### src/rtl/alu_result_if.sv
// alu_result_if: capture/handshake bundle between the UC, logic unit, result stage and write-back.
interface alu_result_if #(
  parameter int DATA_W = 32,
  parameter int CNT_W  = 8
);
  logic [DATA_W-1:0] ALUOut;
  logic              OVERFLOW;
  logic              ZERO;
  logic              Update_UC;
  logic              capture;
  logic              ovf_check;
  logic              br_eq;
  logic              br_ne;
  logic              br_cmp;
  logic [DATA_W-1:0] PC_in;
  logic              wb_ready;
  logic              exc_ack;
  logic [DATA_W-1:0] ALUOut_q;
  logic              result_valid;
  logic              branch_taken;
  logic              exc_req;
  logic [DATA_W-1:0] EPC_q;
  logic              busy;
  logic [CNT_W-1:0]  exc_count;
  modport master (
    output ALUOut, OVERFLOW, ZERO, Update_UC, capture, ovf_check, br_eq, br_ne, br_cmp, PC_in, wb_ready, exc_ack,
    input  ALUOut_q, result_valid, branch_taken, exc_req, EPC_q, busy, exc_count
  );
  modport slave (
    input  ALUOut, OVERFLOW, ZERO, Update_UC, capture, ovf_check, br_eq, br_ne, br_cmp, PC_in, wb_ready, exc_ack,
    output ALUOut_q, result_valid, branch_taken, exc_req, EPC_q, busy, exc_count
  );
endinterface

### src/rtl/alu_result_stage.sv
// alu_result_stage: registers logic-unit results, resolves branches, traps overflow with EPC.
// Optional ALU_RESULT_EXC_CNT_EN adds a saturating overflow-exception counter.
module alu_result_stage #(
  parameter int DATA_W = 32,
  parameter int CNT_W  = 8
) (
  input logic         clk,
  input logic         reset,
  alu_result_if.slave bus
);
  localparam logic [1:0] IDLE = 2'd0;
  localparam logic [1:0] HOLD = 2'd1;
  localparam logic [1:0] EXC  = 2'd2;
  logic [1:0] state, state_nx;
  logic accept, trap, release_hold, br_term;
  logic [DATA_W-1:0] alu_q, epc_q;
  logic br_q;
  assign accept       = bus.capture & ((state == IDLE) | ((state == HOLD) & bus.wb_ready));
  assign trap         = accept & bus.ovf_check & bus.OVERFLOW;
  assign release_hold = (state == HOLD) & bus.wb_ready;
  assign br_term      = (bus.br_eq & bus.ZERO) | (bus.br_ne & ~bus.ZERO) | (bus.br_cmp & bus.Update_UC);
  always_comb begin
    state_nx = accept ? (trap ? EXC : HOLD) :
               (release_hold | ((state == EXC) & bus.exc_ack)) ? IDLE : state;
  end
  always_ff @(posedge clk or negedge reset) begin
    if (!reset) begin
      state <= IDLE;
      alu_q <= '0;
      epc_q <= '0;
      br_q  <= 1'b0;
    end else begin
      state <= state_nx;
      if (accept && !trap) alu_q <= bus.ALUOut;
      if (trap) epc_q <= bus.PC_in;
      if (accept) br_q <= ~trap & br_term;
      else if (release_hold) br_q <= 1'b0;
    end
  end
  assign bus.ALUOut_q     = alu_q;
  assign bus.EPC_q        = epc_q;
  assign bus.branch_taken = br_q;
  assign bus.result_valid = (state == HOLD);
  assign bus.exc_req      = (state == EXC);
  assign bus.busy         = (state != IDLE);
`ifdef ALU_RESULT_EXC_CNT_EN
  logic [CNT_W-1:0] cnt_q;
  always_ff @(posedge clk or negedge reset) begin
    if (!reset) cnt_q <= '0;
    else if (trap && cnt_q != '1) cnt_q <= cnt_q + 1'b1;
  end
  assign bus.exc_count = cnt_q;
`else
  assign bus.exc_count = '0;
`endif
endmodule

### src/flat_wrapper.sv
// flat-port wrapper written by rule: the top's interface ports become plain ports
module alu_result_stage_flat 
#(
  parameter int DATA_W = 32,
  parameter int CNT_W  = 8
)
  (clk, reset, bus_ALUOut, bus_OVERFLOW, bus_ZERO, bus_Update_UC, bus_capture, bus_ovf_check, bus_br_eq, bus_br_ne, bus_br_cmp, bus_PC_in, bus_wb_ready, bus_exc_ack, bus_ALUOut_q, bus_result_valid, bus_branch_taken, bus_exc_req, bus_EPC_q, bus_busy, bus_exc_count);
  alu_result_if #(.DATA_W(DATA_W), .CNT_W(CNT_W)) bus_i ();
  input logic clk;
  input logic reset;
  input wire logic [$bits(bus_i.ALUOut)-1:0] bus_ALUOut;
  input wire logic [$bits(bus_i.OVERFLOW)-1:0] bus_OVERFLOW;
  input wire logic [$bits(bus_i.ZERO)-1:0] bus_ZERO;
  input wire logic [$bits(bus_i.Update_UC)-1:0] bus_Update_UC;
  input wire logic [$bits(bus_i.capture)-1:0] bus_capture;
  input wire logic [$bits(bus_i.ovf_check)-1:0] bus_ovf_check;
  input wire logic [$bits(bus_i.br_eq)-1:0] bus_br_eq;
  input wire logic [$bits(bus_i.br_ne)-1:0] bus_br_ne;
  input wire logic [$bits(bus_i.br_cmp)-1:0] bus_br_cmp;
  input wire logic [$bits(bus_i.PC_in)-1:0] bus_PC_in;
  input wire logic [$bits(bus_i.wb_ready)-1:0] bus_wb_ready;
  input wire logic [$bits(bus_i.exc_ack)-1:0] bus_exc_ack;
  output wire logic [$bits(bus_i.ALUOut_q)-1:0] bus_ALUOut_q;
  output wire logic [$bits(bus_i.result_valid)-1:0] bus_result_valid;
  output wire logic [$bits(bus_i.branch_taken)-1:0] bus_branch_taken;
  output wire logic [$bits(bus_i.exc_req)-1:0] bus_exc_req;
  output wire logic [$bits(bus_i.EPC_q)-1:0] bus_EPC_q;
  output wire logic [$bits(bus_i.busy)-1:0] bus_busy;
  output wire logic [$bits(bus_i.exc_count)-1:0] bus_exc_count;
  assign bus_i.ALUOut = bus_ALUOut;
  assign bus_i.OVERFLOW = bus_OVERFLOW;
  assign bus_i.ZERO = bus_ZERO;
  assign bus_i.Update_UC = bus_Update_UC;
  assign bus_i.capture = bus_capture;
  assign bus_i.ovf_check = bus_ovf_check;
  assign bus_i.br_eq = bus_br_eq;
  assign bus_i.br_ne = bus_br_ne;
  assign bus_i.br_cmp = bus_br_cmp;
  assign bus_i.PC_in = bus_PC_in;
  assign bus_i.wb_ready = bus_wb_ready;
  assign bus_i.exc_ack = bus_exc_ack;
  assign bus_ALUOut_q = bus_i.ALUOut_q;
  assign bus_result_valid = bus_i.result_valid;
  assign bus_branch_taken = bus_i.branch_taken;
  assign bus_exc_req = bus_i.exc_req;
  assign bus_EPC_q = bus_i.EPC_q;
  assign bus_busy = bus_i.busy;
  assign bus_exc_count = bus_i.exc_count;
  alu_result_stage #(.DATA_W(DATA_W), .CNT_W(CNT_W)) u_core (.clk(clk), .reset(reset), .bus(bus_i));
endmodule
### config.mk
export PLATFORM = ihp-sg13g2
export DESIGN_NAME = alu_result_stage_flat
export DESIGN_NICKNAME = d
export VERILOG_FILES = /design/src/rtl/alu_result_if.sv /design/src/rtl/alu_result_stage.sv /design/src/flat_wrapper.sv
export SDC_FILE = /design/constraint.sdc
export NUM_CORES = 1
export LEC_CHECK = 0
export BUFFER_PORTS_ARGS = -buffer_cell sg13g2_buf_2
export CAP_MARGIN = 20
export CORE_UTILIZATION = 26
export DETAILED_ROUTE_END_ITERATION = 8
export MAX_ROUTING_LAYER = Metal4
export PLACE_DENSITY = 0.6
export SLEW_MARGIN = 20
export SYNTH_ARGS = -nofsm -noshare
export SYNTH_HDL_FRONTEND = slang
export SYNTH_SLANG_ARGS = --single-unit
export TNS_END_PERCENT = 10
### constraint.sdc
create_clock -name clk -period 1.7 [get_ports clk]
set_input_delay 0.085 -clock clk [delete_from_list [all_inputs] [get_ports clk]]
set_output_delay 0.085 -clock clk [all_outputs]
set_load 0.02 [all_outputs]
==> impl_metrics.yaml, run 1 <==
placement:
  place_congestion: 0.708
  hpwl_um: 9040
  io_buffers: 143
logic_synthesis:
  yosys.cell_types.count: 18
  synth_top_area_cell: "dfrbpq_1"
  syn_area_per_cell_um2: 29.1
  ys_warn_count: 1
  synth_top_area_share_pct: 67.2
  synthTopCellsByArea: "dfrbpq_1, mux2_1, buf_8"
  syn-instance-count: 168
  ys_seq_area_share_pct: 67.2
  ys_seq_elements: 67
  synth_area_um2: 4880
detailed_routing:
  wl_per_cell_um: 27.2
  drtIter0Drc: 56
  wl_metal3_um: 5460
  wl_metal4_um: 48
  route.detailed.drc: 0
  wl_metal2_um: 6210
  ant_nets: 0
  totalWireLength_um: 11700
  vias: 2087
  vias_per_cell: 4.85
  drt_first_pass_iters: 4
setup_path:
  critPathLaunchType: "flip-flop"
  max_stage_delay_ns: 0.26
  crit_family: "simple AND/OR/NAND/NOR gates"
  cp_num_buf_inv: 1
  cp_num_cells: 4
  cp_slowest_cell: "and4_1"
  worstPathCellList: "nand2b_1 -> and4_1 -> buf_1 -> mux2_1"
  critPathKind: "reg2reg"
  cp.arrival_ns: 1.38
  crit-reg2reg-launch: "u_core.state[0]"
  reg2reg_to: "u_core.bus.EPC_q[19]"
  worstRegToRegCells: 4
  end_kind: "flip-flop"
  cp.required_ns: 1.91
  ff2ff_setup_slack_ns: 0.54
  cp_max_fo: 8
clock_network:
  cts_tree: "built"
  root_buffer: "buf_4"
  clkTransAtPathRegs_ns: 0.03
  clock-sinks: 67
  cts_inserted_buffers: 17
  clk_latency_ns: 0.33
  holdBufCountCts: 67
  cts.path.max_buffers: 2
  cts.repair.resized: 0
  cts_post_setup_buffers_inserted: 0
  cts-htree-levels: 4
global_routing:
  grt_antenna_before_repair: 0
  overflow: 0
  grt_pass1_wl_um: 17400
  grt_pass1_vias: 2398
  track_usage_pct: 7.51
  grt_max_degree: 17
floorplanning:
  taps: 0
  rows: 35
  die_area_um2: 29600
  io_pins: 152
  dieWidth_um: 172
  chipHeight_um: 172
  initial_core_util_pct: 27.1
  core_area_um2: 18000
final_layout:
  antenna_cells: 0
  syn_to_final_growth_pct: 59.2
  final_core_util_pct: 43.1
  nets: 495
  drive_gt1_share_pct: 37.2
  nFillCells: 1041
power_and_ir_drop:
  finalPower_w: 0.00620
  p_per_area_nw_per_um2: 797
  ir_worst_vdd_v: 0.00892
  p_leak_nw: 713
worst_hold_path:
  min_from: "bus_br_cmp"
  hold_path_class: "in2reg"
  min_to: "u_core.bus.branch_taken"
  holdPathStages: 3
sta:
  hold_ws_ns: 0.0111
  drv_fanout: 1
  finalHoldViolations: 0
  post-route-min-period_ns: 1.16
  maxSlewHeadroom_pct: 90.3
  finalSetupViolations: 0
  tightest_slew_ns: 0.243
  fin_tns_setup_ns: 0
  rsz0062_at_grt: "false"
  post-route-period-util_pct: 68.5
  skew_ns: 0.00872
  finalMaxSlewViolations: 0
  clock.fmax_mhz: 859
job:
  drv_cap: 0
run_status:
  violations: "fanout limit"
  outcome: "finished with violations"
==> cells in the mapped netlist <==
cell type   n
a21o_1      2
inv_1       3
nor2b_1     2
nand2_1     2
nand2b_1    2
dfrbpq_1   67
nor2_1      1
nand4_1     1
o21ai_1     2
tielo       1
or2_1       1
a221oi_1    1
and2_1      1
buf_1       8
buf_4       1
mux2_1     65
and4_1      1
buf_8       7
==> kinds of logic after synthesis <==
logic type	count (synthesis)	synth area share [%]
and+or+nand+nor	11	2.08
muxes	65	24.2
other	1	0.149
DFF	67	67.2
buffers and inverters	19	5.20
AOI/OAI and AO/OA	5	1.19
==> worst max-delay path by stage <==
| stage | start | end |
|---|---|---|
| after detailed placement | u_core.state[0] | u_core.bus.ALUOut_q[10] |
| after floorplan | u_core.state[0] | u_core.bus.EPC_q[10] |
| after CTS | u_core.state[1] | u_core.bus.EPC_q[17] |
| final | u_core.state[0] | u_core.bus.EPC_q[19] |
| after global placement | u_core.state[1] | u_core.bus.EPC_q[20] |
| after global routing | u_core.state[1] | u_core.bus.EPC_q[17] |
==> flip-flops by register name (all words and copies together) (netlist names) <==
| register | count |
|---|---|
| u_core.bus.branch_taken | 1 |
| u_core.state | 2 |
| u_core.bus.ALUOut_q | 32 |
| u_core.bus.EPC_q | 32 |
==> layout by cell type (no fill, tap or decap) <==
cell type      instances
nor2b_1                2
o21ai_1                2
and2_1                 1
or2_1                  1
buf_4                  1
mux2_1                65
nand2_1                2
inv_1                 16
nand2b_1               2
nor2_1                 1
a21o_1                 2
a221oi_1               1
tielo                  8
dfrbpq_1              67
nand4_1                1
buf_2                143
and4_1                 1
buf_8                 16
buf_1                 31
dlygate4sd3_1         67
==> layout make-up <==
type                       count  area, µm²  area share (%)
inverter                       3       16.3           0.210
clock buffer                  17        392            5.04
tie                            8       58.1           0.747
sequential                    67       3280            42.2
timing repair buffer         241       2620            33.7
clock inverter                13       70.8           0.910
multi-input combinational     81       1340            17.2
==> power by group <==
part	total [W]	switching [W]	internal, W
Combinational	0.00170	0.000816	0.000887
Sequential	0.00331	0.000234	0.00307
Clock	0.00119	0.000456	0.000731
==> tightest hold or removal path: stages <==
cell	delay, ns
buf_2	0.05
a221oi_1	0.07
o21ai_1	0.07
==> routing by layer <==
metal,up-vias,share of wire (%),GRT usage (%)
Metal4,0,0.41,0
Metal2,935,53,12.9
Metal5,-,0,-
Metal3,8,47,9.14
Metal1,1144,-,-
==> stage by stage <==
step / setup WS [ns] / std cells / instance area (µm²)
final: 0.536 / 430 / 7770
after global routing: 0.448 / 430 / 7770
after CTS: 0.516 / 430 / 7770
after detailed placement: 0.534 / 333 / 6220
after global placement: 0.562 / 333 / 6220
after floorplan: 0.826 / 175 / 4930
(Power assumes the default switching activity.)
==> inputs of run 2 (changes only) <==
--- a/config.mk
+++ b/config.mk
@@ -10,7 +10,7 @@
 export CORE_UTILIZATION = 26
 export DETAILED_ROUTE_END_ITERATION = 8
 export MAX_ROUTING_LAYER = Metal4
-export PLACE_DENSITY = 0.6
+export PLACE_DENSITY = 0.62
 export SLEW_MARGIN = 20
 export SYNTH_ARGS = -nofsm -noshare
 export SYNTH_HDL_FRONTEND = slang
==> constraint.sdc (replaced) <==
create_clock -name clk -period 1 [get_ports clk]
set_input_delay 0.05 -clock clk [delete_from_list [all_inputs] [get_ports clk]]
set_output_delay 0.05 -clock clk [all_outputs]
set_load 0.02 [all_outputs]
==> run 2 against run 1 <==
Against the previous run:
- the run ends with hold timing, fanout limit unresolved
- total power up 72%
- global-route usage up 0.22 points
- via count about the same
- utilization up 0.87 points
- highest routed layer unchanged
- clock power up 71%
- routed wire length up 4.4%
- register-to-register slack worse by 0.46 ns
- first-iteration DRC count down 1.8%
- combinational power up 79%
- final area up 2.0%
- worst hold slack worse by 0.013 ns
- non-clock buffer count down 1
==> impl_metrics.yaml, run 2 (synthesized netlist as in run 1, its figures left out) <==
clock_network:
  cts_tree: "built"
  clkTransAtPathRegs_ns: 0.03
  root_buffer: "buf_4"
  clk_latency_ns: 0.33
  cts_inserted_buffers: 17
  cts.path.max_buffers: 2
  cts-htree-levels: 4
  clock-sinks: 67
job:
  drv_cap: 0
detailed_routing:
  route.detailed.drc: 0
  drt_first_pass_iters: 4
  totalWireLength_um: 12200
  dr.max_layer_used: "Metal4"
  wl_metal4_um: 45
  vias_per_cell: 4.86
  drtIter0Drc: 55
  wl_metal3_um: 5750
  wl_per_cell_um: 28.5
  wl_metal2_um: 6430
  ant_nets: 0
  vias: 2085
floorplanning:
  die_area_um2: 29600
  io_pins: 152
  initial_core_util_pct: 27.1
  taps: 0
  dieWidth_um: 172
  chipHeight_um: 172
  core_area_um2: 18000
  rows: 35
global_routing:
  grt_max_degree: 17
  grt_pass1_wl_um: 17700
  grt_antenna_before_repair: 0
  grt_pass1_vias: 2372
  track_usage_pct: 7.73
  overflow: 0
placement:
  place_congestion: 0.710
  hpwl_um: 9020
  io_buffers: 143
  place_area_um2: 6290
sta:
  maxSlewHeadroom_pct: 90.2
  finalHoldViolations: 1
  drv_fanout: 1
  finalMaxSlewViolations: 0
  clock.fmax_mhz: 1070
  rsz0062_at_grt: "false"
  finalSetupViolations: 0
  fin_tns_setup_ns: 0
  post-route-min-period_ns: 0.937
  hold_ws_ns: -0.00142
  post-route-period-util_pct: 93.7
  skew_ns: 0.00747
  tightest_slew_ns: 0.245
final_layout:
  fin_area_um2: 7930
  nFillCells: 1027
  drive_gt1_share_pct: 41.3
  nets: 494
  mostFrequentLayoutCells: "buf_2, dlygate4sd3_1, dfrbpq_1"
  final_common_cell: "buf_2"
  antenna_cells: 0
  syn_to_final_growth_pct: 62.4
run_status:
  violations: "hold timing, fanout limit"
  outcome: "finished with violations"
power_and_ir_drop:
  p_per_area_nw_per_um2: 1350
  ir_worst_vdd_v: 0.0133
  p_leak_nw: 709
setup_path:
  end_kind: "flip-flop"
  critPathLaunchType: "input port"
  critPathKind: "in2reg"
  cp.required_ns: 1.21
  cp.arrival_ns: 1.15
  cp_max_fo: 7
worst_hold_path:
  hold_path_class: "in2async"
[run 2: changes by cell type in the layout (fill, tap and decap cells not counted), sizes merged]
cell,before,now
dlygate4sd3,67,69
buf,191,188
[run 2: per-layer routing]
metal	vias to the layer above	GRT usage, %
Metal5	-	-
Metal4	0	0.0613
Metal3	4	9.46
Metal2	946	13.2
Metal1	1135	-
[run 2: timing repair]
item,4_1_cts,5_1_grt
hold buffers,68,1
resized for setup,0,6
endpoints found under the setup margin,0,32
setup buffers,0,2
hold endpoints to repair,67,1
[run 2: metrics by stage]
step	utilization, %	setup WS, ns	power (W)	std cells
3_5_place_dp	34.9	0.0381	0.00851	328
2_1_floorplan	-	0.126	0.00718	175
5_1_grt	44.0	0.00850	0.0112	429
3_3_place_gp	34.9	0.0755	0.00849	328
4_1_cts	43.6	0.0310	0.0108	426
6_report	44.0	0.0634	0.0107	429
[run 2: layout make-up]
cell class                      count  area [µm²]  area share [%]
Clock buffer                       17         392            4.94
Inverter                            3        18.1           0.229
Multi-Input combinational cell     81        1340            16.9
Timing Repair Buffer              240        2770            34.9
Sequential cell                    67        3280            41.4
Clock inverter                     13        70.8           0.892
Tie cell                            8        58.1           0.732
[run 2: path summary, 6_finish.rpt]
path | from | cells after the start | slack (ns) | end
worst max-delay path | bus_wb_ready | 7 | 0.06 | u_core.bus.EPC_q[20]
worst min-delay path | reset | 1 | -0.001 | u_core.bus.ALUOut_q[12]
worst max register to register | u_core.state[0] | 5 | 0.08 | u_core.bus.EPC_q[20]
worst min register to register | u_core.bus.ALUOut_q[14] | 1 | 0.32 | u_core.bus.ALUOut_q[14]
max in group asynchronous | reset | 2 | 0.69 | u_core.bus.EPC_q[20]
min in group clk | bus_ovf_check | 5 | 0.06 | u_core.state[0]
[run 2: critical path, stage by stage]
cell	delay [ns]
dlygate4sd3_1	0.35
buf_2	0.09
nand2b_1	0.08
and4_1	0.18
buf_8	0.09
buf_2	0.12
mux2_1	0.19
[run 2: report_power, final]
part / internal [W] / switching (W) / total (W)
registers: 0.00522 / 0.000376 / 0.00560
clock network: 0.00124 / 0.000789 / 0.00203
logic: 0.00159 / 0.00146 / 0.00304
==> inputs of run 3 (changes only) <==
==> constraint.sdc (replaced) <==
create_clock -name clk -period 0.8 [get_ports clk]
set_input_delay 0.04 -clock clk [delete_from_list [all_inputs] [get_ports clk]]
set_output_delay 0.04 -clock clk [all_outputs]
set_load 0.02 [all_outputs]
==> run 3 against run 2 <==
Against the previous run:
- the flow finishes with violations (fanout limit, setup timing)
- die area unchanged
- final cell count increased by 2.3%
- sequential power increased by 26%
- via count about the same
- non-clock buffer count increased by 10
- sequential cell count unchanged
- final area increased by 4.8%
- utilization increased by 2.1 points
- combinational power increased by 34%
- sequential share of layout area decreased by 1.8 points
- first-iteration DRC count increased by 16%
- critical path type is now reg2reg
- critical endpoint is now u_core.bus.EPC_q[8]
==> impl_metrics.yaml, run 3 (synthesized netlist as in run 1, its figures left out) <==
floorplanning:
  core_area_um2: 18000
  io_pins: 152
  dieWidth_um: 172
  chipHeight_um: 172
  taps: 0
  die_area_um2: 29600
  initial_core_util_pct: 27.1
  rows: 35
setup_path:
  cp_max_fo: 8
  critPathKind: "reg2reg"
  ff2ff_setup_slack_ns: -0.07
  critPathCapture: "u_core.bus.EPC_q[8]"
  crit-reg2reg-launch: "u_core.state[1]"
  worstRegToRegCells: 5
  cp.arrival_ns: 1.09
  critPathLaunchType: "flip-flop"
  reg2reg_to: "u_core.bus.EPC_q[8]"
  cp.required_ns: 1.01
  end_kind: "flip-flop"
  crit_start: "u_core.state[1]"
job:
  drv_cap: 0
detailed_routing:
  route.detailed.drc: 0
  drtIter0Drc: 64
  vias_per_cell: 4.75
  wl_per_cell_um: 28.2
  ant_nets: 0
  totalWireLength_um: 12400
  drt_first_pass_iters: 4
  vias: 2086
power_and_ir_drop:
  ir_worst_vdd_v: 0.0134
  p_per_area_nw_per_um2: 1640
  p_leak_nw: 700
final_layout:
  syn_to_final_growth_pct: 70.2
  multiInputGateArea_um2: 1340
  fin_area_um2: 8310
  nets: 504
  drive_gt1_share_pct: 43.7
  regArea_um2: 3290
  antenna_cells: 0
  final_common_cell: "buf_2"
  final_core_util_pct: 46.1
  nFillCells: 990
  mostFrequentLayoutCells: "buf_2, dlygate4sd3_1, mux2_1, dfrbpq_1, buf_8"
placement:
  io_buffers: 143
  place_area_um2: 6420
  hpwl_um: 8930
  place_congestion: 0.701
global_routing:
  overflow: 0
  grt_util_metal3_pct: 9.57
  grt_pass1_wl_um: 18200
  grt_use_metal2_pct: 13.6
  top_usage_layer: "Metal2"
  grt_antenna_before_repair: 0
  track_usage_pct: 7.88
  grt_pass1_vias: 2432
  grt_max_degree: 17
  metal4_usage_pct: 0
clock_network:
  clkTransAtPathRegs_ns: 0.03
  cts_inserted_buffers: 17
  root_buffer: "buf_4"
  clock-sinks: 67
  cts.path.max_buffers: 2
  clk_latency_ns: 0.33
  cts-htree-levels: 4
  cts_tree: "built"
sta:
  finalMaxSlewViolations: 0
  finalSetupViolations: 67
  finalHoldViolations: 0
  maxSlewHeadroom_pct: 92.2
  clock.fmax_mhz: 1140
  post-route-min-period_ns: 0.874
  skew_ns: 0.00538
  tightest_slew_ns: 0.196
  post-route-period-util_pct: 109
  fin_ws_ns: -0.0737
  rsz0062_at_grt: "true"
  drv_fanout: 1
worst_hold_path:
  hold_path_class: "in2reg"
run_status:
  outcome: "finished with violations"
  violations: "fanout limit, setup timing"
-- run 3: changes by cell type in the layout (fill, tap and decap cells not counted), moves of 2 or more --
cell      change
buf_1         -2
dfrbpq_2      +2
buf_8         +6
dfrbpq_1      -2
buf_16        +5
-- run 3: through the flow --
stage	TNS, ns	setup slack [ns]	cells	hold WS, ns	power, W
finish	-3.63	-0.0737	439	0.0252	0.0136
global route	-7.10	-0.125	439	0.0438	0.0143
CTS	-5.01	-0.0952	438	0.0153	0.0136
detailed placement	-7.93	-0.168	335	0.230	0.0107
global placement	-7.75	-0.177	335	0.230	0.0107
floorplan	-1.72	-0.0539	175	0.137	0.00898
-- run 3: area by class of cell --
type | instances | area share, %
sequential | 67 | 39.6
timing repair buffer | 250 | 37.7
multi-input combinational | 81 | 16.2
clock buffer | 17 | 4.72
clock inverter | 13 | 0.852
tie | 8 | 0.699
inverter | 3 | 0.262
-- run 3: worst min-delay path by stage --
stage | from | to | cells after the start
floorplan | reset | u_core.bus.ALUOut_q[0] | 0
global placement | bus_PC_in[0] | u_core.bus.EPC_q[0] | 2
detailed placement | bus_PC_in[30] | u_core.bus.EPC_q[30] | 2
CTS | bus_wb_ready | u_core.state[0] | 5
global route | bus_wb_ready | u_core.state[0] | 5
finish | bus_wb_ready | u_core.state[0] | 5
-- run 3: layer usage --
| metal | routed length [µm] | vias to the layer above |
|---|---|---|
| Metal5 | 0 | - |
| Metal4 | 7 | 0 |
| Metal3 | 5720 | 6 |
| Metal2 | 6660 | 923 |
| Metal1 | - | 1157 |
-- run 3: what timing repair did --
action | CTS | global route
endpoints found under the setup margin | 70 | 70
setup buffers | 4 | 1
gates resized for setup | 12 | 11
hold endpoints to repair | 73 | 0
cloned | 0 | 0
hold buffers | 70 | 0
pin swaps | 3 | 2
-- run 3: where the power goes --
part,internal [W],switching (W),total (W)
Combinational,0.00223,0.00183,0.00407
Clock,0.00155,0.000966,0.00252
Sequential,0.00654,0.000498,0.00704
Total,0.0103,0.00330,0.0136
-- run 3: worst max-delay path, stage by stage (launching register included) --
cell      delay, ns
dfrbpq_2       0.19
inv_4          0.03
and4_2         0.19
buf_8          0.10
buf_16         0.08
mux2_1         0.16
